## src/rtl/multi_dataflow_stream_tracker.sv

```systemverilog
// Tracks beats on N_OUT output streams against a programmed length, sequences
// kernel start/done and produces last-beat byte strobes plus status flags.
module multi_dataflow_stream_tracker #(
    parameter int unsigned N_OUT  = 2,
    parameter int unsigned CNT_W  = 16,
    parameter int unsigned ID_W   = 8,
    parameter int unsigned DATA_W = 32,
    parameter int unsigned TAIL_W = $clog2(DATA_W/8)
) (
    input  logic                        clk_i,
    input  logic                        rst_i,
    input  logic                        start_i,
    input  logic                        clear_i,
    input  logic [ID_W-1:0]             id_i,
    input  logic [CNT_W-1:0]            len_i,
    input  logic [TAIL_W-1:0]           tail_i,
    input  logic [N_OUT-1:0]            out_valid_i,
    input  logic [N_OUT-1:0]            out_ready_i,
    output logic [N_OUT*(DATA_W/8)-1:0] strb_o,
    output logic [N_OUT*CNT_W-1:0]      cnt_o,
    output logic                        k_start_o,
    output logic [ID_W-1:0]             k_id_o,
    input  logic                        k_ready_i,
    input  logic                        k_idle_i,
    input  logic                        k_done_i,
    output logic                        ready_o,
    output logic                        busy_o,
    output logic                        done_o,
    output logic                        err_o
);

    localparam int unsigned SW = DATA_W/8;

    typedef enum logic [1:0] {IDLE, RUN, DONE} state_e;

    state_e              state_q, state_d;
    logic [CNT_W-1:0]    cnt_q [N_OUT];
    logic [CNT_W-1:0]    len_q;
    logic [TAIL_W-1:0]   tail_q;
    logic [ID_W-1:0]     id_q;
    logic                kdone_q;
    logic                err_q;
    logic                ready_q;
    logic                kstart_q;
    logic                start_acc;
    logic                all_done;
    logic [N_OUT-1:0]    beat;
    logic [CNT_W-1:0]    len_m1;
    logic [SW-1:0]       tail_mask;

    assign start_acc = (state_q == IDLE) && start_i && ready_q;
    assign beat      = out_valid_i & out_ready_i;
    assign len_m1    = len_q - CNT_W'(1);
    assign tail_mask = (SW'(1) << tail_q) - SW'(1);

    always_comb begin
        all_done = 1'b1;
        for (int unsigned k = 0; k < N_OUT; k++) begin
            if (cnt_q[k] != len_q) all_done = 1'b0;
        end
    end

    always_ff @(posedge clk_i) begin
        if (rst_i || clear_i) state_q <= IDLE;
        else                  state_q <= state_d;
    end

    always_comb begin
        state_d = state_q;
        case (state_q)
            IDLE:    if (start_acc) state_d = RUN;
            RUN:     if (kdone_q && all_done) state_d = DONE;
            DONE:    state_d = IDLE;
            default: state_d = IDLE;
        endcase
    end

    // Completion is judged on registered counts, so the last beat and done
    // become visible one cycle before DONE is entered.
    always_ff @(posedge clk_i) begin
        if (rst_i || clear_i) begin
            for (int unsigned k = 0; k < N_OUT; k++) cnt_q[k] <= '0;
            len_q    <= '0;
            tail_q   <= '0;
            id_q     <= '0;
            kdone_q  <= 1'b0;
            err_q    <= 1'b0;
            ready_q  <= 1'b0;
            kstart_q <= 1'b0;
        end else begin
            kstart_q <= start_acc;
            ready_q  <= (state_q == IDLE) && (k_ready_i || k_idle_i);
            if (start_acc) begin
                for (int unsigned k = 0; k < N_OUT; k++) cnt_q[k] <= '0;
                len_q   <= len_i;
                tail_q  <= tail_i;
                id_q    <= id_i;
                kdone_q <= 1'b0;
                err_q   <= 1'b0;
            end else if (state_q == RUN) begin
                if (k_done_i) kdone_q <= 1'b1;
                for (int unsigned k = 0; k < N_OUT; k++) begin
                    if (beat[k]) begin
                        if (cnt_q[k] < len_q) cnt_q[k] <= cnt_q[k] + CNT_W'(1);
                        else                  err_q    <= 1'b1;
                    end
                end
            end
        end
    end

    always_comb begin
        cnt_o  = '0;
        strb_o = '1;
        for (int unsigned k = 0; k < N_OUT; k++) begin
            cnt_o[k*CNT_W +: CNT_W] = cnt_q[k];
            if ((state_q == RUN) && (tail_q != '0) && (cnt_q[k] == len_m1))
                strb_o[k*SW +: SW] = tail_mask;
        end
    end

    assign k_start_o = kstart_q;
    assign k_id_o    = id_q;
    assign ready_o   = ready_q;
    assign busy_o    = (state_q != IDLE);
    assign done_o    = (state_q == DONE);
    assign err_o     = err_q;

endmodule

```

## config.mk

```make
export PLATFORM = ihp-sg13g2
export DESIGN_NAME = multi_dataflow_stream_tracker
export DESIGN_NICKNAME = d
export VERILOG_FILES = /design/src/rtl/multi_dataflow_stream_tracker.sv
export SDC_FILE = /design/constraint.sdc
export NUM_CORES = 1
export LEC_CHECK = 0
export BUFFER_PORTS_ARGS = -buffer_cell sg13g2_buf_2
export CORE_MARGIN = 20
export CORE_UTILIZATION = 23
export DETAILED_ROUTE_END_ITERATION = 6
export GPL_TIMING_DRIVEN = 0
export PLACE_DENSITY = 0.49
export SYNTH_ARGS = -nofsm -noshare
export SYNTH_HDL_FRONTEND = slang
export SYNTH_SLANG_ARGS = --single-unit
```

## constraint.sdc

```tcl
create_clock -name clk_i -period 1.9 [get_ports clk_i]
set_clock_uncertainty 0.1 [all_clocks]
set_input_delay 0.38 -clock clk_i [delete_from_list [all_inputs] [get_ports clk_i]]
set_output_delay 0.38 -clock clk_i [all_outputs]
set_load 0.005 [all_outputs]
```

* After elaboration in Yosys (flattened, before gate mapping)
Memories as Yosys holds them, arrays and structs flattened.
Index checks and enable logic that the tools add are counted.
** Operators by class
- Add/sub/neg operators :: 4
- Multipliers :: 0
- Div/mod/pow operators :: 0
- Magnitude comparators :: 2
- Eq/ne operators :: 8
- Shift-type cells :: 1
- Muxes and demuxes :: 32
- Bitwise operators :: 5
- Reductions and logical operators :: 15
** Operators with widths (count)
- $mux 16 :: 4
- $add 16x1->16 const B :: 2
- $eq 16x16->1 :: 2
- $lt 16x16->1 :: 2
- $ne 16x16->1 :: 2
- $mux 1 :: 23
- $sub 16x1->16 const B :: 1
- $mux 4 :: 2
- $logic_and 1x1->1 :: 7
- $mux 2 :: 2
- $ne 2x2->1 const B :: 2
- $or 1x1->1 :: 4
- $pmux 2 s2 :: 1
- $reduce_and 2->1 :: 2
- $reduce_bool 2->1 :: 2
- $shl 1x2->4 const A :: 1
- $sub 4x2->4 const B :: 1
- $and 2x2->2 :: 1
- $eq 2x1->1 const B :: 1
- $eq 2x2->1 const B :: 1
- $logic_not 2->1 :: 1
- $logic_or 1x1->1 :: 2
- $reduce_or 2->1 :: 1
** Storage, ports and cells
- Bits in registers :: 32
- Latch bits :: 0
- Memory bits (writable) :: 32
- ROM bits :: 0
- Input port bits :: 37
- Word-level logic and storage cells :: 76
- Memories kept :: 1
** Memory list
- cnt_q :: depth 2, bits a word 16, rd ports 2, clocked after Yosys merged registers in 0, write ports 2, line 37 : logic [CNT_W-1:0] cnt_q [N_OUT];

* Logic depth before layout (Yosys ltp)
Gate-level depths: netlist (run 1).
- Depth in word-level cells :: 8
- Depth in mapped cells :: 11

* Worst setup path before layout (run 1)
OpenSTA, ideal clock, no wires.
- Path type :: register -> output
- Start point :: register len_q[4]
- End point :: output strb_o[1]
- Arrival :: 1.421 ns
- Required time :: 1.420 ns
- Path slack :: -0.001 ns
- Stages on the path, launching flop included :: 11
- Path buffers :: 3
- Cells stage by stage :: dfrbpq_1 buf_2 nor4_1 and3_1 buf_2 buf_4 nand2_1 xor2_1 nand4_1 nor4_1 nand2b_1
** Between the ends
- Longest elaborated chain between the ends :: 4
** Ends and longest elaborated chain
- start, declared :: line 38 : logic [CNT_W-1:0] len_q;
- start signal, assigned :: line 95 : len_q <= len_i;
- $sub 16x1->16 :: line 53 : assign len_m1 = len_q - CNT_W'(1);
- $eq 16x16->1 :: line 117 : if ((state_q == RUN) && (tail_q != '0) && (cnt_q[k] == len_m1))
- $logic_and 1x1->1 :: line 117
- $mux 4 :: line 117
- end, declared :: line 19 : output logic [N_OUT*(DATA_W/8)-1:0] strb_o,
Every way passes these cells.

* Final worst setup path (run 1)
- Start point :: register len_q[4]
- End point :: output strb_o[5]
The elaborated chain is that of the path after synthesis.

==> results of run 1 <==
## layer usage
layer	share of wire	routed length [um]	vias up	track usage
Metal5	0	0	-	0
Metal4	0.034	862	0	0.000603
Metal3	0.47	12000	102	0.101
Metal2	0.49	12600	2340	0.134
Metal1	-	-	2731	-
## cell families (layout without fill, tap and decap cells)
kind of cell | Yosys count | after routing | share of synthesized area
other cells | 1 | 66 | 0.000795
flops | 64 | 64 | 0.343
xor+xnor | 49 | 49 | 0.0779
simple gates | 308 | 308 | 0.315
buf+inv | 94 | 287 | 0.108
compound gates | 130 | 130 | 0.148
mux | 4 | 4 | 0.00795
## through the flow
| stage | utilization | hold WS [ps] | area (sq um) | TNS, ps | total power [W] |
|---|---|---|---|---|---|
| floorplan | - | 162 | 9610 | 0 | 0.00197 |
| global placement | 0.271 | 178 | 10400 | -4290 | 0.00204 |
| detailed placement | 0.280 | 176 | 10700 | -12580 | 0.00205 |
| CTS | 0.318 | 121 | 12200 | -3830 | 0.00389 |
| global route | 0.326 | 119 | 12500 | -6620 | 0.00398 |
| finish | 0.326 | 147 | 12500 | -4140 | 0.00386 |
## final timing paths
kind / slack, ps / end / depth (start not counted)
worst max-delay path: -520 / strb_o[5] / 12
worst max register to register: -130 / cnt_q[0][16] / 16
worst min-delay path: 150 / k_id_o[4] / 3
worst min register to register: 180 / kdone_q / 2
## placed cells by master (no fill, tap or decap), types with 4 or more instances in the layout
cell type,count
buf_8,23
nor3_2,4
buf_2,120
a21o_1,20
a221oi_1,14
a21oi_1,57
buf_4,16
inv_1,27
nand3b_1,5
nor2b_1,15
dfrbpq_2,9
or3_1,14
nand2_1,75
or2_1,7
nor3_1,13
buf_16,26
and4_1,5
dfrbpq_1,55
nor4_1,7
nor4_2,12
xor2_1,21
and3_1,10
mux2_1,4
o21ai_1,32
nand4_1,18
nand3_1,26
and2_1,8
nor2_1,40
buf_1,75
xnor2_1,28
tiehi,66
nand2b_1,36
a22oi_1,5
## layout make-up
cell class / instances / area, sq um
Multi-Input combinational cell: 491 / 5120
Fill cell: 2594 / 25800
Inverter: 27 / 147
Buffer: 62 / 904
Timing Repair Buffer: 181 / 1930
Tie cell: 66 / 479
Clock buffer: 17 / 749
Sequential cell: 64 / 3150
## power by group through the flow
stage	clock, W	sequential [W]	combinational, W
6_report	0.00178	0.00184	0.000243
5_1_grt	0.00187	0.00184	0.000266
4_1_cts	0.00182	0.00184	0.000233
3_5_place_dp	0	0.00185	0.000198
3_3_place_gp	0	0.00185	0.000189
2_1_floorplan	0	0.00185	0.000121
## timing repair
item	in CTS	in global routing
setup buffers	43	20
endpoints found under the setup margin	27	26
pin swaps	25	31
gates resized for setup	63	42
hold buffers	0	0
## state kept, by name, indices dropped and copies added, names as in the netlist
register,cells
cnt_q,32
len_q,16
k_id_o,8
state_q,2
tail_q,2
err_o,1
k_start_o,1
kdone_q,1
ready_o,1
## worst register-to-register path, stage delays in order, from the launching register on
cell,delay (ps)
dfrbpq_2,180
buf_8,80
buf_16,80
xor2_1,130
buf_2,110
nor4_2,150
nand4_1,120
buf_2,120
a221oi_1,140
buf_1,130
or3_1,110
buf_8,100
buf_16,70
buf_16,70
buf_16,70
nand3_1,80
o21ai_1,70
==> results.ini, run 1 <==
[job]
maxCapViolCount = 0

[synthesis]
synth_area_sq_um = 9130
synth_most_common_cell = nand2_1
synth_warnings = 1
ys_top_cells_by_area = dfrbpq_1, nand2_1, a21oi_1
synth-seq-cells = 64
ys.flop_type = dfrbpq_1
ys_seq_area_frac = 0.343
synth_commonest_cells = nand2_1, dfrbpq_1, a21oi_1
synthCells = 650
synth_top_cell_by_area = dfrbpq_1
synth.top_cell.area_share = 0.343
ys_types = 38
postSynthAreaPerCell_sq_um = 14.0

[sta]
fanout_violations = 1
period_share = 1.27
hold_viol_final = 0
drv_slew = 0
setup-violations-final = 19
worst_slew_pin_slew_ps = 406
clock.fmax_mhz = 414
relSlewSlack = 0.838
layout_min_cycle_time_ps = 2420
timing.final.ws_setup_ps = -515
rsz0062_at_grt = true

[pwr]
power_frac_comb = 0.063
internal_power_w = 0.00321
leakagePower_nw = 1680
p_per_area_nw_per_um2 = 309
clockPowerShare = 0.461
p_sw_w = 0.000655
swShare = 0.170
p_seq_frac = 0.476
irDropWorstVdd_v = 0.00472

[outcome]
violations = fanout limit, setup timing
status = finished, violations left

[cts]
cts_root_buffer = buf_8
cts_max_level = 4
clock-sinks = 64
clock_path_buffers = 2
clk_latency_ps = 300
cts_buffers = 17
path_clk_slew_ps = 30
tritoncts = built

[worst_setup_path]
cpPeakStageDelay_ps = 240
timing.rr.start = len_q[10]
slowest_stage = nor4_2
cp_data_arrival_time_ps = 1940
path_class = flop to output port
worstSetupStartpoint = len_q[4]
path_cells = buf_8 -> buf_16 -> nor4_2 -> and3_2 -> buf_8 -> buf_16 -> nand3_1 -> xnor2_1 -> o21ai_1 -> nor4_2 -> nand3b_1 -> buf_2
cp-start-kind = flop
required_ps = 1420
path_delay_family = simple AND/OR/NAND/NOR gates
cp-end-kind = output port
crit_buf_inv = 5
worstPathMaxFanout = 6

[route]
vias = 5173
drc_errors = 0
drt_iter0_drc = 288
wl_per_cell_um = 28.0
antenna_left = 0
via_per_inst = 5.70
drt_pass1_iterations = 4
drt_wl_total_um = 25400

[die]
num_io_pins = 90
dieArea_sq_um = 57200
die_w_um = 239
start_util = 0.238
taps = 0
core_sq_um = 38300
fp.dieH_um = 239
num_rows = 51

[placement]
hpwl_um = 20200
place_congestion = 0.540
pre_cts_slack_ps = -838
placed_cells = 845
numPortBuffers = 87

[grt]
grt_remaining_overflow = 0
antenna_found_initial = 0
groute.usage.overall = 0.0581
grt_pass1_vias = 5180
grt_max_degree = 17
grt_pass1_wl_um = 37400

[layout]
final_cells = 908
nets = 947
drive_gt1_frac = 0.244
diodes = 0
area_delta_synth_final_pct = 36.8

[hold_path]
min_path_type = input pin to flop
hold_start = id_i[4]

Power figures use the tool's default switching activity.
==> run 2, diff against run 1 <==
--- a/config.mk
+++ b/config.mk
@@ -10,7 +10,7 @@
 export CORE_UTILIZATION = 23
 export DETAILED_ROUTE_END_ITERATION = 6
 export GPL_TIMING_DRIVEN = 0
-export PLACE_DENSITY = 0.49
+export PLACE_DENSITY = 0.51
 export SYNTH_ARGS = -nofsm -noshare
 export SYNTH_HDL_FRONTEND = slang
 export SYNTH_SLANG_ARGS = --single-unit
==> results.ini, run 2 (synthesis gave the netlist of run 1 again) <==
[cts]
cts_buffers = 17
clock_path_buffers = 2
clk_latency_ps = 310
tritoncts = built
clock-sinks = 64
cts_root_buffer = buf_8
cts_max_level = 4
path_clk_slew_ps = 30

[die]
fp.dieH_um = 239
die_w_um = 239
dieArea_sq_um = 57200
taps = 0
start_util = 0.238
core_sq_um = 38300
num_rows = 51
num_io_pins = 90

[grt]
grt_remaining_overflow = 0
groute.usage.overall = 0.0574
grt_pass1_wl_um = 36800
grt_pass1_vias = 5281
grt_max_degree = 17
antenna_found_initial = 0

[layout]
area_delta_synth_final_pct = 34.6
largest_reg_flops = 32
mostFrequentLayoutCells = buf_2, buf_1, nand2_1
drive_gt1_frac = 0.234
layout_commonest_cell = buf_2
regMostFlops = cnt_q
nets = 940
diodes = 0
utilization = 0.321

[route]
drt_pass1_iterations = 4
drt_iter0_drc = 221
vias = 5153
via_per_inst = 5.72
wl_per_cell_um = 27.7
antenna_left = 0
drc_errors = 0
drt_wl_total_um = 24900

[placement]
numPortBuffers = 87
place_congestion = 0.539
hpwl_um = 20000
pre_cts_slack_ps = -784

[worst_setup_path]
timing.rr.start = len_q[10]
rrSetupSlack_ps = -200
path_class = flop to output port
cp_data_arrival_time_ps = 1960
cp-end-kind = output port
worst_r2r_path_depth = 15
worstPathMaxFanout = 5
required_ps = 1420
worstSetupStartpoint = len_q[3]
cp-start-kind = flop

[hold_path]
hold_start = len_i[12]
min_path_type = input pin to flop
holdPathStages = 3

[outcome]
status = finished, violations left
violations = fanout limit, setup timing

[pwr]
leakagePower_nw = 1690
irDropWorstVdd_v = 0.0101
p_per_area_nw_per_um2 = 313

[sta]
setup_tns_ps = -4580
layout_min_cycle_time_ps = 2440
fanout_violations = 1
period_share = 1.29
rsz0062_at_grt = true
drv_slew = 0
relSlewSlack = 0.861
timing.final.ws_setup_ps = -542
clock.fmax_mhz = 409
setup-violations-final = 21
hold_slack_ps = 141
hold_viol_final = 0
worst_slew_pin_slew_ps = 348

[job]
maxCapViolCount = 0

run 2: cell types whose count changed in the layout (fill, tap and decap cells not counted), moves of 2 or more:
cell	before	now
a21oi_1	57	50
buf_2	120	116
nor4_1	7	9
buf_8	23	16
buf_1	75	83
buf_4	16	12
a21oi_2	2	9
nor4_2	12	10
run 2: final timing paths:
path                        to
setup / recovery     strb_o[5]
hold reg to reg        kdone_q
hold / removal       len_q[12]
setup reg to reg  cnt_q[0][24]
run 2: metrics by stage:
stage               power [W]  instance area (sq um)  std cells
floorplan             0.00197                   9610        715
global placement      0.00204                  10400        802
detailed placement    0.00205                  10700        845
CTS                   0.00387                  12200        890
global route          0.00397                  12300        901
finish                0.00384                  12300        901
run 2: metal layers:
| metal | vias up | wire length, um | GRT usage |
|---|---|---|---|
| Metal1 | 2708 | - | - |
| Metal2 | 2325 | 12300 | 0.130 |
| Metal4 | 0 | 913 | 0.00234 |
| Metal5 | - | 0 | 0 |
| Metal3 | 120 | 11700 | 0.100 |
run 2: power by group:
part / internal, W / switching (W) / total (W)
Clock: 0.00126 / 0.000511 / 0.00177
Sequential: 0.00184 / 0.00000494 / 0.00184
Combinational: 0.000103 / 0.000126 / 0.000230
run 2: cell type report:
type	count	area, sq um
repair buffers	178	1830
multi-input cells	491	5130
clock buffers	17	749
tie cells	66	479
flip-flops and latches	64	3150
inverters	27	147
fillers	2609	26000
plain buffers	58	811
run 2: critical path, stage by stage (launching register included):
cell	delay [ps]
dfrbpq_2	200
buf_16	80
nor4_2	190
and3_2	220
buf_8	90
buf_16	60
nand3_1	90
xnor2_1	100
o21ai_1	110
nor4_2	210
nand3b_1	180
buf_2	120
run 2: what timing repair did:
item	4_1_cts	5_1_grt
pin swaps	29	15
setup endpoints to repair	24	31
hold buffers	0	0
resized for setup	76	17
setup buffers	43	20
==> run 3, diff against run 2 <==
--- a/config.mk
+++ b/config.mk
@@ -10,7 +10,7 @@
 export CORE_UTILIZATION = 23
 export DETAILED_ROUTE_END_ITERATION = 6
 export GPL_TIMING_DRIVEN = 0
-export PLACE_DENSITY = 0.51
+export PLACE_DENSITY = 0.39
 export SYNTH_ARGS = -nofsm -noshare
 export SYNTH_HDL_FRONTEND = slang
 export SYNTH_SLANG_ARGS = --single-unit
==> constraint.sdc (replaced) <==
create_clock -name clk_i -period 1.9 [get_ports clk_i]
set_clock_uncertainty 0.1 [all_clocks]
set_input_delay 0.095 -clock clk_i [delete_from_list [all_inputs] [get_ports clk_i]]
set_output_delay 0.095 -clock clk_i [all_outputs]
set_load 0.005 [all_outputs]
==> results.ini, run 3 (synthesis gave the netlist of run 1 again) <==
[outcome]
status = finished, violations left
violations = fanout limit, setup timing

[sta]
worst_slew_pin_slew_ps = 462
layout_min_cycle_time_ps = 2130
fanout_violations = 1
hold_slack_ps = 50.6
period_share = 1.12
clock.fmax_mhz = 469
relSlewSlack = 0.816
rsz0062_at_grt = true
hold_viol_final = 0
setup-violations-final = 6
timing.final.ws_setup_ps = -230
drv_slew = 0

[die]
num_io_pins = 90
core_sq_um = 38300
taps = 0
dieArea_sq_um = 57200
die_w_um = 239
fp.dieH_um = 239
num_rows = 51
start_util = 0.238

[route]
wl_per_cell_um = 28.5
wl_metal2_um = 13600
drt_iter0_drc = 186
via_per_inst = 5.52
wl_metal3_um = 12600
antenna_left = 0
drt_pass1_iterations = 4
routed.top_layer = Metal4
drt_wl_total_um = 26800
vias = 5197
drc_errors = 0
wl_metal4_um = 670

[grt]
grt_remaining_overflow = 0
grt_pass1_wl_um = 39300
grt_max_degree = 17
grt_pass1_vias = 5501
groute.usage.overall = 0.0616
antenna_found_initial = 0

[layout]
largest_reg_flops = 32
layout_commonest_cell = buf_2
drive_gt1_frac = 0.232
diodes = 0
regMostFlops = cnt_q
nets = 981
final_area_sq_um = 13000
area_delta_synth_final_pct = 42.5
mostFrequentLayoutCells = buf_2, buf_1, nand2_1

[cts]
path_clk_slew_ps = 30
tritoncts = built
clk_latency_ps = 300
cts_root_buffer = buf_8
cts_max_level = 4
clock_path_buffers = 2
clock-sinks = 64
cts_buffers = 17

[pwr]
p_seq_frac = 0.468
irDropWorstVdd_v = 0.00648
p_per_area_nw_per_um2 = 302
leakagePower_nw = 1660
swShare = 0.176
clockPowerShare = 0.461
p_sw_w = 0.000694
power_frac_comb = 0.071
internal_power_w = 0.00324

[worst_setup_path]
path_class = flop to output port
required_ps = 1700
rrSetupSlack_ps = 10
timing.rr.end = cnt_q[0][16]
cp_data_arrival_time_ps = 1940
worst_r2r_path_depth = 15
timing.rr.start = cnt_q[0][26]
worstPathMaxFanout = 4
cp-start-kind = flop
cp-end-kind = output port

[hold_path]
whs_endpoint = err_o
min_path_type = input pin to flop
holdPathStages = 4
hold_start = out_valid_i[0]

[placement]
placed_area_sq_um = 10700
place_congestion = 0.529
hpwl_um = 21100
numPortBuffers = 87

[job]
maxCapViolCount = 0

run 3: cell types whose count changed in the layout (fill, tap and decap cells not counted), moves of 2 or more:
cell           before  now
buf_1              83   81
a21oi_1            50   57
buf_2             116  113
buf_8              16   21
buf_4              12   20
a21oi_2             9    2
nor2b_1            16   14
dlygate4sd3_1       0   33
nor2b_2             1    3
run 3: per-stage QoR:
step | total power [W] | TNS [ps] | setup slack [ps] | util | instances
floorplan | 0.00197 | 0 | 139 | - | 715
global placement | 0.00205 | -6930 | -628 | 0.271 | 802
detailed placement | 0.00206 | -15350 | -912 | 0.279 | 845
CTS | 0.00396 | -1530 | -287 | 0.330 | 925
global route | 0.00406 | -2500 | -342 | 0.339 | 942
finish | 0.00393 | -1180 | -230 | 0.339 | 942
run 3: power by group through the flow:
stage | Sequential [W] | Combinational [W] | Clock, W
2_1_floorplan | 0.00185 | 0.000120 | 0
3_3_place_gp | 0.00185 | 0.000193 | 0
3_5_place_dp | 0.00185 | 0.000203 | 0
4_1_cts | 0.00184 | 0.000271 | 0.00185
5_1_grt | 0.00184 | 0.000306 | 0.00192
6_report | 0.00184 | 0.000279 | 0.00181
run 3: worst max-delay path by stage:
stage                            from           end
after floorplan           cnt_q[0][3]  cnt_q[0][14]
after global placement       len_q[2]     strb_o[1]
after detailed placement    len_q[10]  cnt_q[0][16]
after CTS                    len_q[3]     strb_o[1]
after global routing         len_q[4]     strb_o[1]
final                        len_q[4]     strb_o[5]
run 3: what timing repair did:
action,CTS,global route
endpoints found under the hold margin,30,0
resized for setup,71,38
endpoints found under the setup margin,30,30
setup buffers,33,21
pin swaps,24,28
gates cloned,0,0
hold buffers,33,0
run 3: area by class of cell:
| class | count | area, sq um |
|---|---|---|
| plain buffers | 61 | 896 |
| flip-flops and latches | 64 | 3160 |
| multi-input cells | 491 | 5110 |
| fillers | 2560 | 25300 |
| inverters | 27 | 149 |
| repair buffers | 216 | 2470 |
| tie cells | 66 | 479 |
| clock buffers | 17 | 749 |
run 3: per-layer routing:
metal / vias up / GRT usage
Metal1: 2794 / -
Metal2: 2338 / 0.142
Metal3: 65 / 0.106
Metal4: 0 / 0.00166
Metal5: - / 0
run 3: worst max-delay path, stage by stage, from the launching register on:
cell	delay (ps)
dfrbpq_2	190
buf_8	80
buf_16	70
nor4_2	160
and3_2	220
buf_8	100
nand3_1	90
xnor2_1	100
o21ai_1	130
nor4_2	280
nand3b_1	130
buf_2	100
